==> config.mk <==
export PLATFORM = asap7
export DESIGN_NAME = sobolrng_core_flat
export DESIGN_NICKNAME = d
export VERILOG_FILES = /design/src/rtl/sobolrng_core_pkg.sv /design/src/rtl/sobolrng_core_if.sv /design/src/rtl/sobolrng_core_lsz_detect.sv /design/src/rtl/sobolrng_core.sv /design/src/flat_wrapper.sv
export SDC_FILE = /design/constraint.sdc
export NUM_CORES = 1
export LEC_CHECK = 0
export ABC_CLOCK_PERIOD_IN_PS = 135
export BUFFER_PORTS_ARGS = -buffer_cell BUFx3_ASAP7_75t_R
export CAP_MARGIN = 20
export CELL_PAD_IN_SITES_DETAIL_PLACEMENT = 1
export CELL_PAD_IN_SITES_GLOBAL_PLACEMENT = 1
export CORE_MARGIN = 1
export CORE_UTILIZATION = 34
export CORNER = BC
export DETAILED_ROUTE_END_ITERATION = 10
export GPL_TIMING_DRIVEN = 0
export PLACE_DENSITY = 0.78
export SYNTH_ARGS = -nofsm -noshare
export SYNTH_HDL_FRONTEND = slang
export SYNTH_SLANG_ARGS = --single-unit
==> constraint.sdc <==
# times in ps, capacitances in fF
create_clock -name iClk -period 135 [get_ports iClk]
set_input_delay 13.5 -clock iClk [delete_from_list [all_inputs] [get_ports iClk]]
set_output_delay 13.5 -clock iClk [all_outputs]
set_load 2 [all_outputs]
==> src/rtl/sobolrng_core_pkg.sv <==
// sobol_pkg: shared width, vector types and default direction vectors for sobolrng_core
package sobol_pkg;
  localparam int SOBOL_BW = 8;
  typedef logic [SOBOL_BW-1:0] sobol_vec_t;
  typedef sobol_vec_t sobol_tab_t [SOBOL_BW];
  function automatic sobol_vec_t default_dirvec(input int k, input int bw = SOBOL_BW);
    return sobol_vec_t'(1) << (bw - 1 - k);
  endfunction
endpackage

==> src/rtl/sobolrng_core_if.sv <==
// sobolrng_core_if: step/sample bus of sobolrng_core; load ports exist only with SOBOL_LOAD_EN
interface sobolrng_core_if #(parameter int BW = sobol_pkg::SOBOL_BW);
  localparam int IDXW = $clog2(BW);
  logic            iEn;
  logic [BW-1:0]   iCnt;
  logic [BW-1:0]   oOut;
  logic            oValid;
  logic [IDXW-1:0] oIdx;
`ifdef SOBOL_LOAD_EN
  logic            iLdEn;
  logic [IDXW-1:0] iLdAddr;
  logic [BW-1:0]   iLdData;
  modport master (output iEn, iCnt, iLdEn, iLdAddr, iLdData, input oOut, oValid, oIdx);
  modport slave  (input iEn, iCnt, iLdEn, iLdAddr, iLdData, output oOut, oValid, oIdx);
`else
  modport master (output iEn, iCnt, input oOut, oValid, oIdx);
  modport slave  (input iEn, iCnt, output oOut, oValid, oIdx);
`endif
endinterface

==> src/rtl/sobolrng_core_lsz_detect.sv <==
// lsz_detect: index of the least-significant zero bit of iCnt, oAllOne when there is none
module lsz_detect #(parameter int BW = 8, localparam int IDXW = $clog2(BW)) (
  input  logic [BW-1:0]   iCnt,
  output logic [IDXW-1:0] oIdx,
  output logic            oAllOne
);
  always_comb begin
    oIdx = '0;
    oAllOne = 1'b1;
    for (int i = BW - 1; i >= 0; i--) begin
      if (!iCnt[i]) begin
        oIdx = IDXW'(i);
        oAllOne = 1'b0;
      end
    end
  end
endmodule

==> src/rtl/sobolrng_core.sv <==
// sobolrng_core: one Sobol sample per enabled step from the upstream counter value
// Define SOBOL_LOAD_EN for a runtime-writable direction-vector table.
module sobolrng_core import sobol_pkg::*; #(parameter int BW = SOBOL_BW) (
  input logic iClk,
  input logic iRst,
  sobolrng_core_if.slave bus
);
  localparam int IDXW = $clog2(BW);
  logic [IDXW-1:0] lsz, idx_q, idx_d;
  logic [BW-1:0] vec, out_q, out_d;
  logic all_one, ld, valid_q, valid_d;
  lsz_detect #(.BW(BW)) u_lsz (.iCnt(bus.iCnt), .oIdx(lsz), .oAllOne(all_one));
`ifdef SOBOL_LOAD_EN
  logic [BW-1:0] tab_q [BW];
  assign ld = bus.iLdEn;
  assign vec = tab_q[lsz];
  always_ff @(posedge iClk) begin
    if (iRst) for (int k = 0; k < BW; k++) tab_q[k] <= BW'(default_dirvec(k, BW));
    else if (bus.iLdEn && 32'(bus.iLdAddr) < BW) tab_q[bus.iLdAddr] <= bus.iLdData;
  end
`else
  assign ld = 1'b0;
  assign vec = BW'(default_dirvec(int'(lsz), BW));
`endif
  // counter wrap restarts the sequence at 0 in lockstep with the counter
  always_comb begin
    valid_d = bus.iEn && !ld;
    out_d = valid_d ? (all_one ? '0 : out_q ^ vec) : out_q;
    idx_d = valid_d ? (all_one ? IDXW'(BW - 1) : lsz) : idx_q;
  end
  always_ff @(posedge iClk) begin
    if (iRst) begin
      out_q <= '0;
      idx_q <= '0;
      valid_q <= 1'b0;
    end else begin
      out_q <= out_d;
      idx_q <= idx_d;
      valid_q <= valid_d;
    end
  end
  assign bus.oOut = out_q;
  assign bus.oIdx = idx_q;
  assign bus.oValid = valid_q;
endmodule

==> src/flat_wrapper.sv <==
// flat-port wrapper written by rule: the top's interface ports become plain ports
module sobolrng_core_flat import sobol_pkg::*;
#(parameter int BW = SOBOL_BW)
  (iClk, iRst, bus_iEn, bus_iCnt, bus_oOut, bus_oValid, bus_oIdx);
  sobolrng_core_if #(.BW(BW)) bus_i ();
  input logic iClk;
  input logic iRst;
  input wire logic [$bits(bus_i.iEn)-1:0] bus_iEn;
  input wire logic [$bits(bus_i.iCnt)-1:0] bus_iCnt;
  output wire logic [$bits(bus_i.oOut)-1:0] bus_oOut;
  output wire logic [$bits(bus_i.oValid)-1:0] bus_oValid;
  output wire logic [$bits(bus_i.oIdx)-1:0] bus_oIdx;
  assign bus_i.iEn = bus_iEn;
  assign bus_i.iCnt = bus_iCnt;
  assign bus_oOut = bus_i.oOut;
  assign bus_oValid = bus_i.oValid;
  assign bus_oIdx = bus_i.oIdx;
  sobolrng_core #(.BW(BW)) u_core (.iClk(iClk), .iRst(iRst), .bus(bus_i));
endmodule
Word-level counts from Yosys, hierarchy flattened. Index checks and enable logic that the tools add are counted.

Register bits: 12. Input bits: 11. Output and inout port bits: 12.

Add/sub/neg operators: 1. Shift-type cells: 1. Mux-type cells: 18. Bitwise gates (word level): 1.

Operators with widths (number): << shifter 1 x 32 -> 8 bit (first input constant) (1); two-way mux 3 bit (9); two-way mux 1 bit (8); two-way mux 8 bit (1); bitwise XOR 8 bit (1); subtractor 3 x 3 -> 4 bit (first input constant) (1).

Depth between registers and ports, before layout. Gate-level depths: netlist of the first run.

Depth in word-level cells: 12. Gate-level depth with buffers: 6.

Modules after synthesis. Synthesis of the first run repeated with hierarchy kept, for this count alone.

Cells, all modules: 78. Area total of the unflattened synthesis: 9.696 um^2.

Modules (own cells, without submodules): sobolrng_core (times used 1, cells each 63, area an instance 8.194 um^2); lsz_detect (times used 1, cells each 15, area an instance 1.502 um^2).

Worst setup path after synthesis of the first run. No wires, ideal clock.

Kind: input to register. From: in bus_iEn. To: reg u_core.out_q[0], in the netlist u_core.bus.oOut[0]. Library setup time: 15.2 ps. Data arrival time: 116.8 ps. Setup slack: 3.0 ps. Stages: 5. Buffers on the path: 1. Cell sequence: BUFx6f AND5x2 AND4x2 AO21x1 AND3x2.

RTL lines: from (decl) (line flat_wrapper.sv:8) `input wire logic [$bits(bus_i.iEn)-1:0] bus_iEn;`; to (signal assigned) (line sobolrng_core.sv:37) `out_q <= out_d;`; to (decl) (line sobolrng_core.sv:10) `logic [BW-1:0] vec, out_q, out_d;`.

==> reports/metrics.csv, run 1 <==
stage,metric,value,unit
run_status,status,"finished, final reports clean",
detailed_routing,Routed wire per std cell,1.229,µm
global_route,largest net degree at the start of global routing,10,
synth,top_reg_cell synth,DFFHQNx1,
critical_path,worst-path fanout max,9,
min_path,hold depth,3,
timing,setup ws final,21.45,ps
critical_path,"Data arrival, critical path",136,ps
timing,final setup vio count,0,
timing,final hold vios,0,
die,Core ar.,26.87,µm²
synth,YS warnings,1,
die,die height,7.279,µm
pwr,pwr dens,22860,mW/mm²
placement,dpl ws,-9.063,ps
critical_path,CP startpoint kind,input port,
cells_and_area,Area growth syn-to-layout,36.15,%
timing,Final Critical Period,113.6,ps
cells_and_area,Final #Nets,118,
detailed_routing,total wire length,177,µm
synth,Async SR Flop Fraction,0,%
clock_network,Clock Tree Buf Depth,2,
cells_and_area,ANT cells,0,
detailed_routing,Routed Antenna Nets,0,
critical_path,critical path class,in -> reg,
cells_and_area,"commonest non-fill, non-tap cell in the layout",BUFx3,
detailed_routing,1st-iter DRT viols,6,
timing,Hold WS,0.9151,ps
detailed_routing,DR top layer,M5,
detailed_routing,drt pass-1 iters,2,
placement,Final Wtd Congestion,0.4595,
synth,synth unique cells,22,
pwr,Peak VDD IR,8.557,mV
die,Initial Util,35.27,%
global_route,Global Route Usage Sum,4.388,%
timing,Fmax achieved,8807,MHz
die,boundary pin count,23,
global_route,GRT Residual Overflow,0,
timing,Worst-Margin Slew,39.82,ps
synth,Synth Area per Inst,0.1200,µm²
synth,post-synthesis cell count,79,
die,die width,7.279,µm
critical_path,RR Endpoint,u_core.bus.oOut[7],
detailed_routing,DRC,0,
clock_network,Worst-Skew Late Latency,30,ps
min_path,Hold Path Sink,u_core.bus.oIdx[0],
placement,hpwl dp,149.1,µm
synth,register area share after synthesis,36.92,%
synth,post-synthesis register bit count,12,
timing,final slew viol count,0,
clock_network,clk slew on worst S/H paths,18,ps
detailed_routing,wire length on M2,71,µm
placement,port bufs,21,
timing,Max-Slew Margin vs Limit,87.56,%
clock_network,H-tree level count,1,
detailed_routing,Vias,724,
timing,unrepaired setup endpoints after global routing,no,
min_path,Hold Crit Class,in -> reg,
timing,post-route clock period utilization,84.11,%
critical_path,worst r2r path cells,3,
min_path,Hold Startpoint,iRst,
detailed_routing,M3 wire len,78,µm
clock_network,Clock Root Buffer,BUFx2,
die,Die ar.,52.98,µm²
critical_path,CP required,157,ps
clock_network,CTS Buf Count,3,
die,num rows,19,
cells_and_area,most frequent cells in the layout,"BUFx3, INVx1, DFFHQNx1",
critical_path,RR Startpoint,u_core.bus.oOut[7],
clock_network,setup bufs post-CTS,0,
pwr,Leakage Power,7.960,nW
job,Max Cap Violations,0,
detailed_routing,M4 WL,19,µm
critical_path,R2R setup slack,43,ps
clock_network,TritonCTS clock tree,done,
critical_path,critical path capture point type,flip-flop,
cells_and_area,share of cells above drive strength 1,43.40,%
synth,Mapped Area,9.477,µm²
detailed_routing,Vias per Instance,5.028,
clock_network,clk sinks,12,
global_route,number of global-route vias before repair,764,
global_route,first-pass GRT wire length,295,µm
timing,clk_skew,0,ps
synth,"Net Count, Synth",90,
## per-stage QoR
step / setup TNS, ps / area [µm²] / utilization [%] / power [mW] / cells
6_report: 0 / 12.90 / 48.02 / 0.2950 / 144
5_1_grt: 0 / 12.90 / 48.02 / 0.3047 / 144
4_1_cts: 0 / 12.90 / 48.02 / 0.2976 / 144
3_5_place_dp: -18.02 / 12.42 / 46.23 / 0.2040 / 138
3_3_place_gp: -16.36 / 12.42 / 46.23 / 0.2032 / 138
2_1_floorplan: 0 / 9.477 / - / 0.1808 / 79
## area by class of cell
type,count,area [µm²]
fill,196,13.97
inverter,19,0.8456
tap,38,1.108
sequential,12,3.499
clock buffer,4,0.3353
timing repair buffer,23,1.983
buffer,1,0.1458
multi-input combinational,47,4.986
## synthesized netlist by cell type, types with 2 or more instances
| cell type | instances | area, µm² |
|---|---|---|
| INVx1 | 18 | 0.7873 |
| DFFHQNx1 | 12 | 3.499 |
| AND2x2 | 6 | 0.5249 |
| OR3x1 | 6 | 0.5249 |
| AO21x1 | 5 | 0.4374 |
| AND3x1 | 4 | 0.3499 |
| NAND2x1 | 4 | 0.3499 |
| OAI21x1 | 4 | 0.4666 |
| NOR2x1 | 3 | 0.2624 |
| XNOR2x2 | 3 | 0.4811 |
| AND3x2 | 2 | 0.2041 |
| OA211x2 | 2 | 0.2333 |
## how the worst max path moves through the flow
stage / from / endpoint / slack (ps) / cells past startpoint
final: bus_iEn / u_core.bus.oOut[0] / 21 / 6
after floorplan: bus_iEn / u_core.bus.oOut[0] / 3 / 5
after global placement: bus_iCnt[0] / u_core.bus.oOut[0] / -8 / 5
after detailed placement: bus_iCnt[2] / u_core.bus.oOut[0] / -9 / 5
after CTS: u_core.bus.oOut[2] / bus_oOut[2] / 21 / 2
after global routing: u_core.bus.oOut[3] / bus_oOut[3] / 17 / 2
## report_power, final
group	switching, mW	internal [mW]
combinational	0.0288	0.0300
clock	0.0472	0.0477
sequential	0.00220	0.139
total	0.0782	0.217
## metal layers
metal / up-vias / track usage (%)
M7: - / 0
M1: 311 / -
M2: 370 / 8.772
M4: 12 / 2.843
M6: 0 / 0
M3: 31 / 8.446
M5: 0 / 1.578
## sequential cells by signal, indices dropped and copies added, names as in the netlist
| name | cells |
|---|---|
| u_core.bus.oOut | 8 |
| u_core.bus.oIdx | 3 |
| u_core.bus.oValid | 1 |
## worst max-delay path, stage by stage
cell and delay [ps]:
BUFx2 11, BUFx6f 15, AND5x2 28, AND4x2 31, AO21x1 16, AND3x2 20
## kinds of logic (layout without fill, tap and decap cells)
logic type,Yosys count,in the layout,synth area share (%)
compound gates,14,14,16.46
xor+xnor,3,3,5.077
buf+inv,20,47,10.46
flops,12,12,36.92
simple gates,30,30,31.08
## timing repair
action	in CTS	in global routing
hold endpoints to repair	2	0
resized for setup	0	0
hold buffers	2	0
Note: power is estimated with default switching activity, not from simulation.
==> run 2: changes to the inputs <==
Settings changed: ABC_CLOCK_PERIOD_IN_PS 135 to 100.
Clock period 135 ps to 100 ps, I/O delays scaled along.
==> run 2 against run 1 <==
- first-iteration DRC count is 120% higher
- wire length rose by 9.6%
- final area increased by 10%
- largest power group unchanged
- the flow now finishes with violations (setup timing)
- power grew 40%
==> reports/metrics.csv, run 2 (synthesized netlist as in run 1, its figures left out) <==
stage,metric,value,unit
pwr,Final Power,0.4129,mW
timing,unrepaired setup endpoints after global routing,yes,
timing,final hold vios,0,
die,Initial Util,35.27,%
cells_and_area,Final #Nets,130,
cells_and_area,"Cell Count, Final, Fillers Out",156,
global_route,Global Route Usage Sum,5.119,%
cells_and_area,share of cells above drive strength 1,51.69,%
timing,Final Critical Period,107.3,ps
detailed_routing,Vias,780,
global_route,first-pass GRT wire length,338,µm
die,boundary pin count,23,
timing,setup ws final,-7.282,ps
detailed_routing,1st-iter DRT viols,13,
timing,clk_skew,0,ps
cells_and_area,"commonest non-fill, non-tap cell in the layout",BUFx3,
global_route,GRT Residual Overflow,0,
min_path,Hold Crit Class,in -> reg,
clock_network,CTS Buf Count,3,
clock_network,H-tree level count,1,
detailed_routing,total wire length,194,µm
die,num rows,19,
run_status,status,"complete, but fails checks",
run_status,failing checks,setup timing,
critical_path,worst-path fanout max,2,
pwr,sequential power share,46.1,%
die,Core ar.,26.87,µm²
pwr,Peak VDD IR,9.738,mV
placement,dpl cells,138,
die,Die ar.,52.98,µm²
cells_and_area,ANT cells,0,
placement,dpl ws,-40.28,ps
critical_path,critical path capture point type,primary output,
global_route,largest net degree at the start of global routing,8,
critical_path,"Data arrival, critical path",97,ps
pwr,Int Pwr,0.3017,mW
pwr,Leakage Power,9.677,nW
detailed_routing,Vias per Instance,5.000,
critical_path,critical path class,reg -> out,
clock_network,Clock Root Buffer,BUFx2,
cells_and_area,max reg flops,8,
timing,post-route clock period utilization,107.3,%
clock_network,TritonCTS clock tree,done,
job,Max Cap Violations,0,
detailed_routing,Routed Antenna Nets,0,
pwr,Clk pwr share,31.5,%
die,die height,7.279,µm
critical_path,CP required,90,ps
timing,setup_tns,-36.92,ps
clock_network,Clock Tree Buf Depth,2,
detailed_routing,DRC,0,
detailed_routing,Routed wire per std cell,1.244,µm
clock_network,Worst-Skew Late Latency,31,ps
detailed_routing,drt pass-1 iters,2,
placement,Final Wtd Congestion,0.4672,
die,die width,7.279,µm
cells_and_area,most frequent cells in the layout,"BUFx3, INVx1, DFFHQNx1",
timing,Hold WS,0.7572,ps
cells_and_area,Area growth syn-to-layout,50.15,%
pwr,pwr dens,29010,mW/mm²
placement,port bufs,21,
timing,Max-Slew Margin vs Limit,87.90,%
timing,Fmax achieved,9321,MHz
timing,final slew viol count,0,
timing,Worst-Margin Slew,38.72,ps
pwr,Logic pwr share,22.4,%
critical_path,CP startpoint kind,flip-flop,
clock_network,clk sinks,12,
pwr,switch share,26.91,%
timing,final setup vio count,11,
pwr,Net Switching,0.1111,mW
placement,hpwl dp,152.5,µm
global_route,number of global-route vias before repair,831,
clock_network,CTS resizes,0,
clock_network,clk slew on worst S/H paths,18,ps
-- run 2: cell count changes in the layout (fill, tap and decap cells not counted), sizes merged --
cell  change
BUF      +12
-- run 2: power groups by stage --
stage	sequential, mW	clock (mW)	combinational (mW)
finish	0.190	0.130	0.0926
global route	0.190	0.137	0.0971
CTS	0.190	0.131	0.0927
detailed placement	0.197	0	0.0825
global placement	0.197	0	0.0816
floorplan	0.197	0	0.0496
-- run 2: worst max-delay path: stages (launching register included) --
cell and delay [ps]:
DFFHQNx1 41, INVx1 10, BUFx3 15
-- run 2: repair_timing --
item	in CTS	in global routing
setup endpoints to repair	13	15
endpoints found under the hold margin	4	0
pin swaps	2	2
hold buffers	3	0
setup buffers	10	1
-- run 2: final timing paths --
check | from | to | slack [ps] | cells after the start
setup reg to reg | u_core.bus.oOut[1] | u_core.bus.oOut[1] | 0.2 | 4
hold / removal | bus_iEn | u_core.bus.oIdx[0] | 0.8 | 3
hold reg to reg | u_core.bus.oIdx[0] | u_core.bus.oIdx[0] | 51 | 2
setup / recovery | u_core.bus.oOut[0] | bus_oOut[0] | -7 | 2
-- run 2: per-stage QoR --
step | area, µm² | utilization [%]
finish | 14.23 | 52.96
global route | 14.23 | 52.96
CTS | 14.14 | 52.63
detailed placement | 12.71 | 47.31
global placement | 12.71 | 47.31
floorplan | 9.769 | -
-- run 2: area by class of cell --
type,count,area [µm²]
Buffer,1,0.2624
Clock buffer,4,0.3353
Fill cell,211,12.64
Inverter,19,0.8456
Multi-Input combinational cell,47,5.161
Sequential cell,12,3.499
Tap cell,38,1.108
Timing Repair Buffer,35,3.018
-- run 2: layer usage --
| metal | wire, µm | share of wire, % | global-route usage [%] |
|---|---|---|---|
| M7 | 0 | 0 | 0 |
| M6 | 0 | 0 | 0 |
| M5 | 11 | 5.7 | 2.492 |
| M4 | 20 | 10 | 2.924 |
| M3 | 89 | 46 | 10.36 |
| M2 | 73 | 38 | 9.402 |
==> run 3: changes to the inputs <==
Settings changed: PLACE_DENSITY 0.78 to not set, PLACE_DENSITY_LB_ADDON set to 0.15.
==> run 3 against run 2 <==
- global-route usage decreased by 0.068 points
- largest cell class unchanged
- final cell count decreased by 2.6%
- clock power decreased by 25%
- count of clock-buffer cells in the layout decreased by 1
- setup slack improved by 1.1 ps
- critical path type unchanged
- maximum frequency increased by 1.1%
- the run still ends with setup timing unresolved
==> reports/metrics.csv, run 3 (synthesized netlist as in run 1, its figures left out) <==
stage,metric,value,unit
critical_path,critical path capture point type,primary output,
global_route,first-pass GRT wire length,331,µm
clock_network,clk slew on worst S/H paths,16,ps
die,Die ar.,52.98,µm²
placement,port bufs,21,
placement,Final Wtd Congestion,0.4782,
global_route,GRT Max-Usage Layer,M2,
detailed_routing,Vias per Instance,5.217,
critical_path,Stages on worst setup path,2,
detailed_routing,total wire length,197,µm
die,die width,7.279,µm
cells_and_area,Layout Utilization,51.55,%
critical_path,CP bufs+invs,2,
clock_network,TritonCTS clock tree,done,
min_path,hold depth,3,
critical_path,"Data arrival, critical path",96,ps
timing,Max-Slew Margin vs Limit,87.84,%
pwr,Peak VDD IR,13.58,mV
placement,Placed Area,12.71,µm²
critical_path,CP startpoint kind,flip-flop,
global_route,M3 Usage GRT,9.679,%
cells_and_area,ANT cells,0,
run_status,failing checks,setup timing,
pwr,Leakage Power,9.260,nW
global_route,M2 GRT Util,9.868,%
die,num rows,19,
detailed_routing,1st-iter DRT viols,18,
critical_path,CP required,90,ps
global_route,Global Route Usage Sum,5.052,%
die,Core ar.,26.87,µm²
cells_and_area,Finished Cell Area,13.85,µm²
detailed_routing,wire length on M2,69,µm
critical_path,"CP delay by family, top",flip-flops,
timing,Worst-Margin Slew,38.90,ps
critical_path,worst-path cell chain,"INVx1, BUFx3",
cells_and_area,most frequent cells in the layout,"BUFx3, INVx1, DFFHQNx1",
timing,Fmax achieved,9422,MHz
die,die height,7.279,µm
detailed_routing,M3 wire len,94,µm
timing,post-route clock period utilization,106.1,%
timing,clk_skew,0,ps
clock_network,Clock Root Buffer,BUFx2,
detailed_routing,Vias,793,
critical_path,CP peak stage delay,41,ps
run_status,status,"complete, but fails checks",
timing,Final Critical Period,106.1,ps
detailed_routing,M4 WL,19,µm
die,Initial Util,35.27,%
min_path,Hold Crit Class,in -> reg,
placement,hpwl dp,158,µm
timing,final hold vios,0,
critical_path,worst r2r path cells,4,
clock_network,Worst-Skew Late Latency,29,ps
cells_and_area,Final #Nets,127,
clock_network,clk sinks,12,
global_route,GRT Residual Overflow,0,
critical_path,CP max-delay cell,DFFHQNx1,
cells_and_area,"commonest non-fill, non-tap cell in the layout",BUFx3,
timing,setup ws final,-6.138,ps
detailed_routing,drt pass-1 iters,2,
global_route,largest net degree at the start of global routing,10,
critical_path,worst-path fanout max,2,
die,boundary pin count,23,
cells_and_area,max reg flops,8,
clock_network,Clock Tree Buf Depth,2,
timing,Hold WS,0.3357,ps
clock_network,CTS Buf Count,3,
global_route,number of global-route vias before repair,817,
job,Max Cap Violations,0,
cells_and_area,Area growth syn-to-layout,46.15,%
timing,setup_tns,-23.81,ps
clock_network,CTS resizes,0,
pwr,Final Power,0.3798,mW
critical_path,critical path class,reg -> out,
global_route,GR Util M4,2.681,%
timing,final slew viol count,0,
pwr,pwr dens,27420,mW/mm²
detailed_routing,Routed wire per std cell,1.296,µm
clock_network,H-tree level count,1,
timing,unrepaired setup endpoints after global routing,yes,
cells_and_area,share of cells above drive strength 1,50.00,%
detailed_routing,Routed Antenna Nets,0,
detailed_routing,DRC,0,
timing,final setup vio count,10,
==> run 3: cell count changes in the layout (fill, tap and decap cells not counted), sizes merged <==
cell	delta
BUF	-4
==> run 3: worst paths after layout <==
check	start	endpoint	slack [ps]
setup / recovery	u_core.bus.oOut[1]	bus_oOut[1]	-6
hold / removal	iRst	u_core.bus.oIdx[0]	0.3
setup reg to reg	u_core.bus.oOut[5]	u_core.bus.oOut[5]	0.9
hold reg to reg	u_core.bus.oIdx[0]	u_core.bus.oIdx[0]	52
==> run 3: metal layers <==
metal / vias to the layer above / share of wire (%)
M7: - / 0
M6: 0 / 0
M5: 0 / 7.1
M4: 15 / 9.6
M3: 43 / 48
M2: 407 / 35
M1: 328 / -
==> run 3: final cells by class <==
| cell class | count | area [µm²] |
|---|---|---|
| Multi-Input combinational cell | 47 | 5.161 |
| Inverter | 19 | 0.8456 |
| Clock buffer | 3 | 0.2187 |
| Timing Repair Buffer | 32 | 2.756 |
| Tap cell | 38 | 1.108 |
| Fill cell | 222 | 13.02 |
| Buffer | 1 | 0.2624 |
| Sequential cell | 12 | 3.499 |
==> run 3: tightest hold or removal path, delay by kind of cell <==
kind	cells	cell delay [ps]
buffers and inverters	2	23
AO/OA/AOI/OAI	1	8
==> run 3: timing repair <==
action,CTS,global route
cloned,0,0
hold buffers,2,1
setup endpoints to repair,13,12
setup buffers,7,1
endpoints found under the hold margin,2,1
pin swaps,2,2
==> run 3: where the power goes <==
part	switching (mW)	internal, mW	leakage (nW)
logic	0.0429	0.0481	7.17
clock network	0.0575	0.0406	0.130
registers	0.00256	0.188	1.96
total	0.103	0.277	9.26
==> run 3: through the flow <==
stage / setup WS, ps / std cells
3_3_place_gp: -39.27 / 138
5_1_grt: -10.66 / 152
2_1_floorplan: -24.57 / 79
3_5_place_dp: -38.95 / 138
4_1_cts: -6.934 / 150
6_report: -6.138 / 152
